**src/rtl/tile_stream_pkg.sv**
```systemverilog
// Shared definitions for the tile request stream: word layout, type codes,
// serializer FSM encoding and a word-packing helper.
package tile_stream_pkg;

   localparam int WORD_WIDTH    = 32;
   localparam int TYPE_LSB      = 29;
   localparam int PAYLOAD_WIDTH = 29;

   localparam logic [2:0] WORD_TYPE_ADDR   = 3'd0;
   localparam logic [2:0] WORD_TYPE_ZOOM   = 3'd1;
   localparam logic [2:0] WORD_TYPE_C_REAL = 3'd2;
   localparam logic [2:0] WORD_TYPE_C_IMAG = 3'd3;
   localparam logic [2:0] WORD_TYPE_END    = 3'd4;

   typedef enum logic [2:0] {
      ST_IDLE,
      ST_ADDR,
      ST_ZOOM,
      ST_REAL,
      ST_IMAG,
      ST_END
   } state_t;

   // Packs a type code and payload into one stream word.
   function automatic logic [WORD_WIDTH-1:0] make_word(input logic [2:0]               word_type,
                                                      input logic [PAYLOAD_WIDTH-1:0] payload);
      logic [WORD_WIDTH-1:0] word;
      word                          = '0;
      word[WORD_WIDTH-1:TYPE_LSB]   = word_type;
      word[TYPE_LSB-1:0]            = payload;
      return word;
   endfunction

endpackage

```
**src/rtl/limb_buffer.sv**
```systemverilog
// Two limb register files (c_real, c_imag) with one synchronous write port
// and one combinational read port, so the serializer streams without bubbles.
module limb_buffer #(
   parameter int LIMB_INDEX_BITS = 6,
   parameter int LIMB_SIZE_BITS  = 8
) (
   input  logic                       clock,
   input  logic                       wr_en,
   input  logic                       wr_sel,
   input  logic [LIMB_INDEX_BITS-1:0] wr_index,
   input  logic [LIMB_SIZE_BITS-1:0]  wr_data,
   input  logic                       rd_sel,
   input  logic [LIMB_INDEX_BITS-1:0] rd_index,
   output logic [LIMB_SIZE_BITS-1:0]  rd_data
);

   localparam int DEPTH = 1 << LIMB_INDEX_BITS;

   logic [LIMB_SIZE_BITS-1:0] real_mem [DEPTH];
   logic [LIMB_SIZE_BITS-1:0] imag_mem [DEPTH];

   // Store one limb into the selected coordinate buffer.
   // NOTE: storage arrays carry no reset; clearing them would cost a reset
   // fan-out to every bit and the host always loads limbs before a job.
   always_ff @(posedge clock) begin
      if (wr_en && !wr_sel) real_mem[wr_index] <= wr_data;
      if (wr_en &&  wr_sel) imag_mem[wr_index] <= wr_data;
   end

   assign rd_data = rd_sel ? imag_mem[rd_index] : real_mem[rd_index];

endmodule

```
**src/rtl/tile_request_serializer.sv**
```systemverilog
// Serializes one tile request (address, zoom, c_real limbs, c_imag limbs,
// end marker) into typed 32-bit words over a registered valid/ready port.
module tile_request_serializer #(
   parameter int LIMB_INDEX_BITS = 6,
   parameter int LIMB_SIZE_BITS  = 8
) (
   input  logic                       clock,
   input  logic                       reset,
   input  logic                       wr_en,
   input  logic                       wr_sel,
   input  logic [LIMB_INDEX_BITS-1:0] wr_index,
   input  logic [LIMB_SIZE_BITS-1:0]  wr_data,
   output logic                       wr_ready,
   input  logic                       start,
   input  logic [28:0]                start_address,
   input  logic [7:0]                 start_zoom,
   input  logic [LIMB_INDEX_BITS:0]   start_limb_count,
   output logic                       busy,
   output logic                       done,
   output logic                       out_valid,
   output logic [31:0]                out_data,
   output logic                       out_end_of_stream,
   input  logic                       out_ready
);

   import tile_stream_pkg::*;

   localparam logic [LIMB_INDEX_BITS:0]   MAX_COUNT = {1'b1, {LIMB_INDEX_BITS{1'b0}}};
   localparam logic [LIMB_INDEX_BITS:0]   COUNT_ONE = 1;
   localparam logic [LIMB_INDEX_BITS-1:0] IDX_ONE   = 1;

   state_t                     state_q,     state_d;
   logic [7:0]                 zoom_q,      zoom_d;
   logic [LIMB_INDEX_BITS:0]   count_q,     count_d;
   logic [LIMB_INDEX_BITS-1:0] idx_q,       idx_d;
   logic                       out_valid_q, out_valid_d;
   logic [WORD_WIDTH-1:0]      out_data_q,  out_data_d;
   logic                       eos_q,       eos_d;
   logic                       done_q,      done_d;

   logic                       rd_sel;
   logic [LIMB_INDEX_BITS-1:0] rd_index;
   logic [LIMB_SIZE_BITS-1:0]  rd_data;
   logic                       xfer;
   logic                       last_limb;
   logic [PAYLOAD_WIDTH-1:0]   limb_payload;

   assign busy      = (state_q != ST_IDLE);
   assign wr_ready  = !busy;
   assign xfer      = out_valid_q && out_ready;
   assign last_limb = ({1'b0, idx_q} == (count_q - COUNT_ONE));

   limb_buffer #(
      .LIMB_INDEX_BITS (LIMB_INDEX_BITS),
      .LIMB_SIZE_BITS  (LIMB_SIZE_BITS)
   ) u_limb_buffer (
      .clock    (clock),
      .wr_en    (wr_en && wr_ready),
      .wr_sel   (wr_sel),
      .wr_index (wr_index),
      .wr_data  (wr_data),
      .rd_sel   (rd_sel),
      .rd_index (rd_index),
      .rd_data  (rd_data)
   );

   assign limb_payload = PAYLOAD_WIDTH'(rd_data);

   // Read address of the limb that follows the word currently on the port.
   always_comb begin
      rd_sel   = 1'b0;
      rd_index = '0;
      case (state_q)
         ST_REAL: begin
            rd_sel   = last_limb;
            rd_index = last_limb ? '0 : idx_q + IDX_ONE;
         end
         ST_IMAG: begin
            rd_sel   = 1'b1;
            rd_index = idx_q + IDX_ONE;
         end
         default: ;
      endcase
   end

   // Next-state and next-word logic; a new word is loaded only on a transfer.
   // NOTE: every _d gets a default first so no path through the case infers a latch.
   always_comb begin
      state_d     = state_q;
      zoom_d      = zoom_q;
      count_d     = count_q;
      idx_d       = idx_q;
      out_valid_d = out_valid_q;
      out_data_d  = out_data_q;
      eos_d       = eos_q;
      done_d      = 1'b0;
      case (state_q)
         ST_IDLE: begin
            if (start) begin
               state_d     = ST_ADDR;
               zoom_d      = start_zoom;
               count_d     = (start_limb_count > MAX_COUNT) ? MAX_COUNT : start_limb_count;
               idx_d       = '0;
               out_valid_d = 1'b1;
               out_data_d  = make_word(WORD_TYPE_ADDR, start_address);
               eos_d       = 1'b0;
            end
         end
         ST_ADDR: begin
            if (xfer) begin
               state_d    = ST_ZOOM;
               out_data_d = make_word(WORD_TYPE_ZOOM, PAYLOAD_WIDTH'(zoom_q));
            end
         end
         ST_ZOOM: begin
            if (xfer) begin
               if (count_q != '0) begin
                  state_d    = ST_REAL;
                  idx_d      = '0;
                  out_data_d = make_word(WORD_TYPE_C_REAL, limb_payload);
               end else begin
                  state_d    = ST_END;
                  out_data_d = make_word(WORD_TYPE_END, '0);
                  eos_d      = 1'b1;
               end
            end
         end
         ST_REAL: begin
            if (xfer) begin
               if (last_limb) begin
                  state_d    = ST_IMAG;
                  idx_d      = '0;
                  out_data_d = make_word(WORD_TYPE_C_IMAG, limb_payload);
               end else begin
                  idx_d      = idx_q + IDX_ONE;
                  out_data_d = make_word(WORD_TYPE_C_REAL, limb_payload);
               end
            end
         end
         ST_IMAG: begin
            if (xfer) begin
               if (last_limb) begin
                  state_d    = ST_END;
                  out_data_d = make_word(WORD_TYPE_END, '0);
                  eos_d      = 1'b1;
               end else begin
                  idx_d      = idx_q + IDX_ONE;
                  out_data_d = make_word(WORD_TYPE_C_IMAG, limb_payload);
               end
            end
         end
         ST_END: begin
            if (xfer) begin
               state_d     = ST_IDLE;
               out_valid_d = 1'b0;
               out_data_d  = '0;
               eos_d       = 1'b0;
               done_d      = 1'b1;
            end
         end
         default: state_d = ST_IDLE;
      endcase
   end

   // State and output registers.
   // NOTE: sequential state uses non-blocking assignments so all flops update together at the edge.
   always_ff @(posedge clock or posedge reset) begin
      if (reset) begin
         state_q     <= ST_IDLE;
         zoom_q      <= '0;
         count_q     <= '0;
         idx_q       <= '0;
         out_valid_q <= 1'b0;
         out_data_q  <= '0;
         eos_q       <= 1'b0;
         done_q      <= 1'b0;
      end else begin
         state_q     <= state_d;
         zoom_q      <= zoom_d;
         count_q     <= count_d;
         idx_q       <= idx_d;
         out_valid_q <= out_valid_d;
         out_data_q  <= out_data_d;
         eos_q       <= eos_d;
         done_q      <= done_d;
      end
   end

   assign out_valid         = out_valid_q;
   assign out_data          = out_data_q;
   assign out_end_of_stream = eos_q;
   assign done              = done_q;

endmodule

```
**config.mk**
```make
export PLATFORM = ihp-sg13g2
export DESIGN_NAME = tile_request_serializer
export DESIGN_NICKNAME = d
export VERILOG_FILES = /design/src/rtl/tile_stream_pkg.sv /design/src/rtl/limb_buffer.sv /design/src/rtl/tile_request_serializer.sv
export SDC_FILE = /design/constraint.sdc
export NUM_CORES = 1
export LEC_CHECK = 0
export BUFFER_PORTS_ARGS = -buffer_cell sg13g2_buf_4
export CORE_ASPECT_RATIO = 1.75
export CORE_MARGIN = 24
export CORE_UTILIZATION = 45
export DETAILED_ROUTE_END_ITERATION = 8
export GPL_TIMING_DRIVEN = 0
export PLACE_DENSITY = 0.73
export RECOVER_POWER = 100
export SYNTH_ARGS = -nofsm -noshare
export SYNTH_HDL_FRONTEND = slang
export SYNTH_SLANG_ARGS = --single-unit
```
**constraint.sdc**
```tcl
create_clock -name clock -period 2.85 [get_ports clock]
set_clock_uncertainty 0.1 [all_clocks]
set_input_delay 0.57 -clock clock [delete_from_list [all_inputs] [get_ports clock]]
set_output_delay 0.57 -clock clock [all_outputs]
set_load 0.005 [all_outputs]
```
; ---- Word-level counts from Yosys, hierarchy flattened
; Memory sizes are Yosys's and may differ from the RTL's.
; Index checks and enable logic that the tools add are counted.
[word_totals]
register_bits = 59
latch_bits = 0
mem_bits_rw = 1024
rom_bits = 0
output_inout_bits = 37
wordCells = 96
n_memories = 2
[memory_table]
columns = name, depth, width, read_ports, rd_clocked_by_memory_dff, wr, line
row1 = u_limb_buffer.imag_mem, 64, 8, 1, 0, 1, limb_buffer.sv:20  ; logic [LIMB_SIZE_BITS-1:0] imag_mem [DEPTH];
row2 = u_limb_buffer.real_mem, 64, 8, 1, 0, 1, limb_buffer.sv:19  ; logic [LIMB_SIZE_BITS-1:0] real_mem [DEPTH];
[classes]
add_sub_neg = 2
mul = 0
n_div = 0
magnitude_cmp = 1
eq_ne = 17
shift = 0
n_mux = 47
bitwise = 0
reduce_logical = 19
[ops]
columns = op, n
row1 = 32-bit two-way mux, 8
row2 = 32-bit one-hot mux with 6 select lines, 1
row3 = 6-bit two-way mux, 7
row4 = 30-bit two-way mux, 1
row5 = 3-bit two-way mux, 9
row6 = 6-bit one-hot mux with 4 select lines, 1
row7 = "2-bit inequality test, second input constant", 11
row8 = 7-bit AND reduction, 3
row9 = 3-bit one-hot mux with 6 select lines, 1
row10 = 1-bit two-way mux, 13
row11 = 6-bit one-hot mux with 2 select lines, 1
row12 = 8-bit two-way mux, 1
row13 = 8-bit AND reduction, 1
row14 = 4-bit nonzero test, 2
row15 = 6-bit by 7-bit == test with 1-bit output, 1
row16 = "7-bit greater-than comparator, second input constant", 1
row17 = 7-bit two-way mux, 1
row18 = 7-bit nonzero test, 1
row19 = "7-bit by 1-bit subtractor with 7-bit output, second input constant", 1
row20 = "6-bit by 1-bit adder with 6-bit output, second input constant", 1
row21 = "3-bit by 2-bit == test with 1-bit output, second input constant", 2
row22 = "3-bit == test, second input constant", 2
row23 = 6-bit nonzero test, 1
row24 = 1-bit logical AND, 4
row25 = 9 further kinds, 11

; ---- Logic depth before layout (Yosys ltp)
; Gate-level depths: netlist (run 1).
; An unclocked memory read counts as a cell.
[logic_depth]
word_depth = 9
ltp_mapped = 19

; ---- Modules after synthesis
; A second synthesis (run 1) with hierarchy kept.
[unflattened]
cells_unflattened = 3522
hier_area_um2 = 95280.0
[modules_own_cells]
columns = module, instances, cells_per_inst, area_per_inst_um2, seq_area_each_um2
row1 = limb_buffer, 1, 3174, 89612.3, 50164.5
row2 = tile_request_serializer, 1, 348, 5667.7, 2890.3

; ---- Worst setup path after synthesis (run 1)
; OpenSTA, ideal clock, no wires.
[synth_path]
path_type = register to register
from = reg count_q[1]
to = reg out_data_q[6], in the netlist out_data[6]
t_arrival_ns = 2.153
path_slack_ns = 0.459
stages_incl_launch_ff = 18
path_buffers = 7
path_cell_list = dfrbpq_1 -> buf_8 -> or4_1 -> buf_4 -> mux2_1 -> or4_1 -> buf_4 -> a221oi_1 -> buf_8 -> buf_16 -> a21o_2 -> buf_8 -> buf_16 -> nor2_2 -> or4_1 -> a221oi_1 -> nand3b_1 -> a221oi_1
[synth_between]
elab_chain_len = 9
elab_cells_between_ends = 16
classes_between = 1 x add/sub / 1 x eq/ne / 11 x mux / 1 x reduce/logical / 2 x memory
[synth_rtl]
columns = item, line
row1 = from (decl), tile_request_serializer.sv:34  ; logic [LIMB_INDEX_BITS:0] count_q, count_d;
row2 = from (signal assigned), tile_request_serializer.sv:180  ; count_q <= count_d;
row3 = 7-bit by 1-bit subtractor with 7-bit output, tile_request_serializer.sv:51  ; assign last_limb = ({1'b0, idx_q} == (count_q - COUNT_ONE));
row4 = 6-bit by 7-bit == test with 1-bit output, tile_request_serializer.sv:51
row5 = 6-bit two-way mux, tile_request_serializer.sv:76  ; rd_index = last_limb ? '0 : idx_q + IDX_ONE;
row6 = 6-bit one-hot mux with 2 select lines, tile_request_serializer.sv:73  ; case (state_q)
row7 = memory 64 x 8 bit (on tied branches), n/a
row8 = 8-bit two-way mux, limb_buffer.sv:30  ; assign rd_data = rd_sel ? imag_mem[rd_index] : real_mem[rd_index];
row9 = 32-bit two-way mux (tied with other cells), tile_request_serializer.sv:142  ; if (last_limb) begin
row10 = 32-bit two-way mux (on tied branches), "tile_request_serializer.sv:141, tile_request_serializer.sv:116, tile_request_serializer.sv:129"
row11 = 32-bit one-hot mux with 6 select lines (*), tile_request_serializer.sv:97  ; case (state_q)
row12 = to (signal assigned), tile_request_serializer.sv:183  ; out_data_q <= out_data_d;
row13 = to (decl), tile_request_serializer.sv:37  ; logic [WORD_WIDTH-1:0] out_data_q, out_data_d;
; Every way passes the cells marked *; elsewhere a longest branch is shown, timed or not. The select of a mux whose other input is x is not followed.
; A chain may end at the register's enable or synchronous reset.

; ---- Worst setup path after layout (run 1)
[layout_path]
from = reg idx_q[0]
to = reg out_data_q[5], in the netlist out_data[5]
[layout_between]
elab_chain_len = 8
elab_cells_between_ends = 15
classes_between = 1 x add/sub / 1 x eq/ne / 11 x mux / 2 x memory
[layout_rtl]
columns = item, line
row1 = from (decl), tile_request_serializer.sv:35  ; logic [LIMB_INDEX_BITS-1:0] idx_q, idx_d;
row2 = from (signal assigned), tile_request_serializer.sv:181  ; idx_q <= idx_d;
row3 = 6-bit by 1-bit adder with 6-bit output or 6-bit by 7-bit == test with 1-bit output (tied branches), "tile_request_serializer.sv:76, tile_request_serializer.sv:80, tile_request_serializer.sv:51"
row4 = 6-bit two-way mux, tile_request_serializer.sv:76
row5 = 6-bit one-hot mux with 2 select lines, tile_request_serializer.sv:73
row6 = memory 64 x 8 bit (on tied branches), n/a
row7 = 8-bit two-way mux, limb_buffer.sv:30
row8 = 32-bit two-way mux (tied with other cells), tile_request_serializer.sv:142
row9 = 32-bit two-way mux (on tied branches), "tile_request_serializer.sv:141, tile_request_serializer.sv:116, tile_request_serializer.sv:129"
row10 = 32-bit one-hot mux with 6 select lines (*), tile_request_serializer.sv:97
; Marks and branches as above.

==> impl_metrics.tcl, run 1 <==
set metrics [dict create \
    ys_seq_elements 1083 \
    slew_headroom_pct 61.0 \
    hold_violations 0 \
    fin_ws_ns -0.889 \
    drt-total-wl_mm 423 \
    worst_pin_slew_ns 0.978 \
    r2r-start "idx_q[0]" \
    seqPwrFrac_pct 41.8 \
    arrival_ns 3.94 \
    vias_per_cell 7.94 \
    p_sw_share_pct 30.5 \
    finalSetupViolCount 27 \
    status "complete, but fails checks" \
    drtPass1Iterations 9 \
    cp_max_fo 8 \
    tapCellCount 0 \
    use_metal2_pct 40.9 \
    yosysMostFrequentCell "mux2_1" \
    final_max_slew_viol_count 0 \
    min_from "out_data[22]" \
    h-tree-depth 5 \
    path_class "reg2reg" \
    grt-ovfl-total 0 \
    final-seq-area_um2 53100 \
    fmax_mhz 267 \
    synth-main-ff-cell "dfrbpq_1" \
    cts_tree "built" \
    power.internal_mw 37.3 \
    final_util_pct 56.8 \
    finalCritPeriodShare_pct 131 \
    leakagePower_nw 6760 \
    multiInputGateArea_um2 39000 \
    clkSlewWorstSetupHoldPaths_ns 0.03 \
    syn_to_final_growth_pct 25.0 \
    floorplan.initialDensity_pct 45.4 \
    synth_cell_types 40 \
    wl_per_cell_um 64.5 \
    nets 6613 \
    num_vias 52139 \
    cpPeakStageDelay_ns 0.59 \
    grtUsagemetal3_pct 25.6 \
    numCtsBuffers 185 \
    ys_seq_area_share_pct 54.2 \
    track_usage_pct 19.9 \
    power_mw 53.7 \
    port_buffers 86 \
    busiest_layer "Metal2" \
    wl_metal2_mm 154 \
    insertion_delay_ns 0.45 \
    r2r_slack_ns -0.89 \
    hold_depth 2 \
    max-vdd-ir-drop_mv 19.8 \
    synth_area_um2 98000 \
    synthTopCellsByArea "dfrbpq_1, mux2_1, o21ai_1, nand2_1, buf_1" \
    place_hpwl_mm 333 \
    antenna_found_initial 5 \
    final_cell_area_um2 122000 \
    grt_max_degree 17 \
    p_comb_share_pct 30.3 \
    hp-class "reg2reg" \
    die_area_um2 267000 \
    p_clk_share_pct 28.0 \
    min_period_ns 3.74 \
    synthTopCellsByCount "mux2_1, dfrbpq_1, nand2_1" \
    synth_top_area_share_pct 54.2 \
    power_switching_mw 16.4 \
    place_congestion 0.734 \
    std_cell_rows 162 \
    cts_buffer_depth 4 \
    final_antenna_net_count 0 \
    route.metal3.wl_mm 145 \
    fillers 10765 \
    die_w_um 401 \
    cts-root-buf "buf_16" \
    drtIter0Drc 9047 \
    required_ns 3.05 \
    critical_path.slowest_cell "a221oi_1" \
    min_to "out_data[22]" \
    grt_pass1_wl_mm 532 \
    reg2reg_to "out_data[5]" \
    core_um2 216000 \
    synth_area_leader_cell "dfrbpq_1" \
    drive_gt1_share_pct 11.3 \
    grt_pass1_vias 45195 \
    ff2ff_path_depth 16 \
    numClockSinks 1083 \
    synthCells 4793 \
    powerDensity_nw_per_um2 438 \
    drc 0 \
    crit_path_end_kind "register" \
    avgSynthCellArea_um2 20.4 \
    failed_checks "fanout limit, setup timing" \
    path_cells "buf_4 > buf_2 > buf_4 > xor2_1 > buf_2 > buf_2 > nand2_1 > buf_1 > buf_1 > o21ai_1 > o21ai_1 > a21oi_1 > a221oi_1 > nand3b_1 > o21ai_1 > a21o_1" \
    startpoint_type "register" \
    die_height_um 665 \
    wl_metal4_mm 113 \
    rsz0062_at_grt "yes" \
    maxCapViolCount 0 \
    use_metal4_pct 15.6 \
    ios 101 \
    yosys_warnings 1 \
    post_cts_hold_buffer_count 0 \
    fanout_violations 3 \
    dpl-instance-area_um2 109000 \
]
## power groups by stage
| stage | sequential [mW] | combinational, mW | clock [mW] |
|---|---|---|---|
| floorplan | 22.4 | 5.76 | 0 |
| global placement | 22.5 | 11.5 | 0 |
| detailed placement | 22.6 | 13.0 | 0 |
| CTS | 22.4 | 14.5 | 14.8 |
| global route | 22.5 | 15.9 | 15.3 |
| finish | 22.4 | 16.2 | 15.0 |
## worst max-delay path, delay by kind of cell (launching register included)
kind / cells / cell delay [ns]
xor gates and xnor gates: 1 / 0.10
buffers and inverters: 7 / 1.42
AOI/OAI and AO/OA: 6 / 1.37
and+or+nand+nor: 2 / 0.42
DFF: 1 / 0.17
## registers in the layout, summed over array words and instances, names as in the netlist
| register | flops |
|---|---|
| out_valid | 1 |
| u_limb_buffer.imag_mem | 512 |
| u_limb_buffer.real_mem | 512 |
| state_q | 3 |
| done | 1 |
| zoom_q | 8 |
| idx_q | 6 |
| out_data | 32 |
| out_end_of_stream | 1 |
| count_q | 7 |
## kinds of logic after synthesis
group / Yosys count / synth area share (%)
mux: 1132 / 21.6
simple gates: 1132 / 9.67
flops: 1083 / 54.2
compound gates: 761 / 8.02
buf+inv: 673 / 6.40
xor+xnor: 11 / 0.163
other cells: 1 / 0.00741
## cell usage in the layout (no fill, tap or decap), drive strengths merged, types with 40 or more instances in the layout
cell	count
tiehi	1024
dfrbpq	1083
a221oi	113
nand3	81
inv	127
buf	1265
a21oi	168
nor4	50
nand2	388
nor2	265
a22oi	79
nor3	94
o21ai	361
mux2	1102
nand2b	121
a21o	40
## what timing repair did
| action | 4_1_cts | 5_1_grt |
|---|---|---|
| pin swaps | 75 | 78 |
| endpoints found under the hold margin | 0 | 0 |
| gates resized for setup | 489 | 134 |
| setup endpoints to repair | 21 | 47 |
| setup buffers | 54 | 53 |
| cloned | 0 | 0 |
## per-layer routing
layer	up-vias	part of all wire, %
Metal1	20197	-
Metal2	24505	36
Metal3	5940	34
Metal4	1497	27
Metal5	-	2.5
## worst max path at each step
stage | startpoint | end | slack [ns] | cells after the start
after floorplan | count_q[1] | out_data[6] | 0.46 | 17
after global placement | idx_q[1] | out_data[2] | -1.41 | 12
after detailed placement | idx_q[1] | out_data[1] | -3.23 | 18
after CTS | count_q[2] | out_data[5] | -0.79 | 18
after global routing | count_q[3] | out_data[1] | -0.77 | 23
final | idx_q[0] | out_data[5] | -0.89 | 16
## metrics by stage
stage | TNS [ns] | worst slack (ns) | std cells | hold WS (ns)
3_5_place_dp | -31.00 | -3.23 | 6265 | 0.178
3_3_place_gp | -8.82 | -1.41 | 5902 | 0.176
5_1_grt | -6.53 | -0.772 | 6564 | 0.0872
6_report | -5.75 | -0.889 | 6565 | 0.178
2_1_floorplan | 0 | 0.459 | 5816 | 0.170
4_1_cts | -4.75 | -0.788 | 6507 | 0.0713
## cell type report
cell class | count | share of cell area, %
diodes | 9 | 0.0400
plain buffers | 537 | 5.23
clock buffers | 194 | 7.19
inverters | 127 | 0.570
multi-input cells | 3036 | 31.8
flip-flops and latches | 1083 | 43.3
tie cells | 1024 | 6.07
repair buffers | 555 | 5.73
(Power assumes the default switching activity.)
==> run 2, diff against run 1 <==
- clock period: 2.85 -> 4.7 ns (I/O delays scaled with it)
==> impl_metrics.tcl, run 2 (synthesized netlist as in run 1, its figures left out) <==
set metrics [dict create \
    final_antenna_net_count 0 \
    grt_pass1_wl_mm 527 \
    numClockSinks 1083 \
    critical_path.startpoint "idx_q[0]" \
    route.metal3.wl_mm 144 \
    tapCellCount 0 \
    cts-root-buf "buf_16" \
    h-tree-depth 5 \
    die_height_um 665 \
    power.internal_mw 21.7 \
    finalSetupViolCount 8 \
    hold_violations 0 \
    slew_headroom_pct 55.9 \
    path_class "reg2reg" \
    grt-ovfl-total 0 \
    antenna_found_initial 7 \
    p_comb_share_pct 27.3 \
    arrival_ns 5.10 \
    reg2reg_to "out_data[0]" \
    insertion_delay_ns 0.46 \
    final_common_cell "mux2_1" \
    post_cts_hold_buffer_count 0 \
    final_util_pct 54.7 \
    ios 101 \
    min_period_ns 4.92 \
    drive_gt1_share_pct 7.96 \
    grt_max_degree 17 \
    syn_to_final_growth_pct 20.5 \
    nets 6517 \
    die_w_um 401 \
    wl_metal2_mm 153 \
    numCtsBuffers 185 \
    post-cts-setup-buffers 0 \
    wl_per_cell_um 64.7 \
    p_sw_share_pct 30.6 \
    dp_slack_ns -1.38 \
    finalCritPeriodShare_pct 105 \
    fillers 11190 \
    max-vdd-ir-drop_mv 13.9 \
    clkSlewWorstSetupHoldPaths_ns 0.03 \
    failed_checks "fanout limit, setup timing" \
    port_buffers 86 \
    drtIter0Drc 8682 \
    startpoint_type "register" \
    hp-class "reg2reg" \
    cts_buffer_depth 4 \
    rsz0062_at_grt "no" \
    cts_tree "built" \
    worst_pin_slew_ns 1.11 \
    seqPwrFrac_pct 43.5 \
    final_max_slew_viol_count 0 \
    place_congestion 0.734 \
    r2r-start "idx_q[0]" \
    vias_per_cell 8.03 \
    worstSetupEndpoint "out_data[0]" \
    drt-total-wl_mm 418 \
    fmax_mhz 203 \
    maxCapViolCount 0 \
    crit_path_end_kind "register" \
    power_mw 31.2 \
    core_um2 216000 \
    die_area_um2 267000 \
    grt_pass1_vias 44833 \
    drtPass1Iterations 9 \
    track_usage_pct 19.7 \
    status "complete, but fails checks" \
    place_hpwl_mm 333 \
    wl_metal4_mm 110 \
    fin_ws_ns -0.224 \
    top_layer "Metal5" \
    power_switching_mw 9.57 \
    cp_max_fo 8 \
    num_vias 51869 \
    fanout_violations 2 \
    floorplan.initialDensity_pct 45.4 \
    ff2ff_path_depth 18 \
    powerDensity_nw_per_um2 265 \
    required_ns 4.88 \
    r2r_slack_ns -0.22 \
    p_clk_share_pct 29.2 \
    layout.cells.most_common_list "mux2_1, dfrbpq_1, tiehi, buf_1, nand2_1" \
    drc 0 \
    leakagePower_nw 6890 \
    std_cell_rows 162 \
]
run 2: cell count changes in the layout (fill, tap and decap cells not counted), moves of 8 or more:
cell,before,now
a21oi_1,142,158
nor4_2,16,5
a21oi_2,26,10
buf_1,613,682
buf_4,182,118
buf_2,98,127
buf_8,135,41
buf_16,237,201
nor3_2,10,2
nor4_1,34,45
nor3_1,84,92
run 2: final cells by class:
cell class | count | area [um2] | share of cell area [%]
Tie cell | 1024 | 7430 | 6.29
Buffer | 546 | 5490 | 4.65
Antenna cell | 3 | 16.3 | 0.0138
Timing Repair Buffer | 450 | 3910 | 3.31
Inverter | 127 | 691 | 0.586
Multi-Input combinational cell | 3036 | 38700 | 32.7
Clock buffer | 194 | 8800 | 7.45
Sequential cell | 1083 | 53100 | 44.9
run 2: per-stage QoR:
step	instance area (um2)	setup TNS (ns)	instances	hold slack, ns
after global placement	107000	0	5902	0.176
after global routing	118000	0	6460	0.195
after CTS	118000	0	6459	0.186
after detailed placement	109000	-8.23	6265	0.178
final	118000	-0.897	6463	0.178
after floorplan	105000	0	5816	0.170
run 2: layer usage:
metal	vias up	GRT usage, %
Metal5	-	0.541
Metal4	1416	15.0
Metal3	5781	25.3
Metal2	24700	40.7
Metal1	19972	-
run 2: worst min-delay path by stage:
stage / start / end / slack (ns) / cells past startpoint
6_report: out_data[22] / out_data[22] / 0.18 / 2
5_1_grt: out_data[22] / out_data[22] / 0.19 / 2
4_1_cts: out_data[22] / out_data[22] / 0.19 / 2
3_5_place_dp: out_data[22] / out_data[22] / 0.18 / 2
3_3_place_gp: out_data[18] / out_data[18] / 0.18 / 2
2_1_floorplan: out_data[10] / out_data[10] / 0.17 / 2
run 2: worst max-delay path, cell delays in order (launching register included):
cell and delay [ns]:
dfrbpq_1 0.16, buf_4 0.10, inv_1 0.04, buf_1 0.24, buf_1 0.48, nand2_1 0.12, buf_2 0.18, a21oi_1 0.10
buf_4 0.18, buf_8 0.12, buf_1 0.46, buf_8 0.22, buf_2 0.37, buf_1 0.27, buf_1 0.54, a221oi_1 0.34
nor3_1 0.43, nor4_1 0.20, o21ai_1 0.12
run 2: power by group through the flow:
stage / Clock, mW / Sequential [mW] / Combinational, mW
2_1_floorplan: 0 / 13.6 / 3.50
3_3_place_gp: 0 / 13.7 / 7.00
3_5_place_dp: 0 / 13.7 / 7.86
4_1_cts: 8.96 / 13.6 / 7.91
5_1_grt: 9.29 / 13.6 / 8.33
6_report: 9.11 / 13.6 / 8.53
run 2: timing repair:
item / CTS / global route
endpoints found under the hold margin: 0 / 0
pin swaps: 4 / 3
endpoints found under the setup margin: 8 / 8
resized for setup: 64 / 15
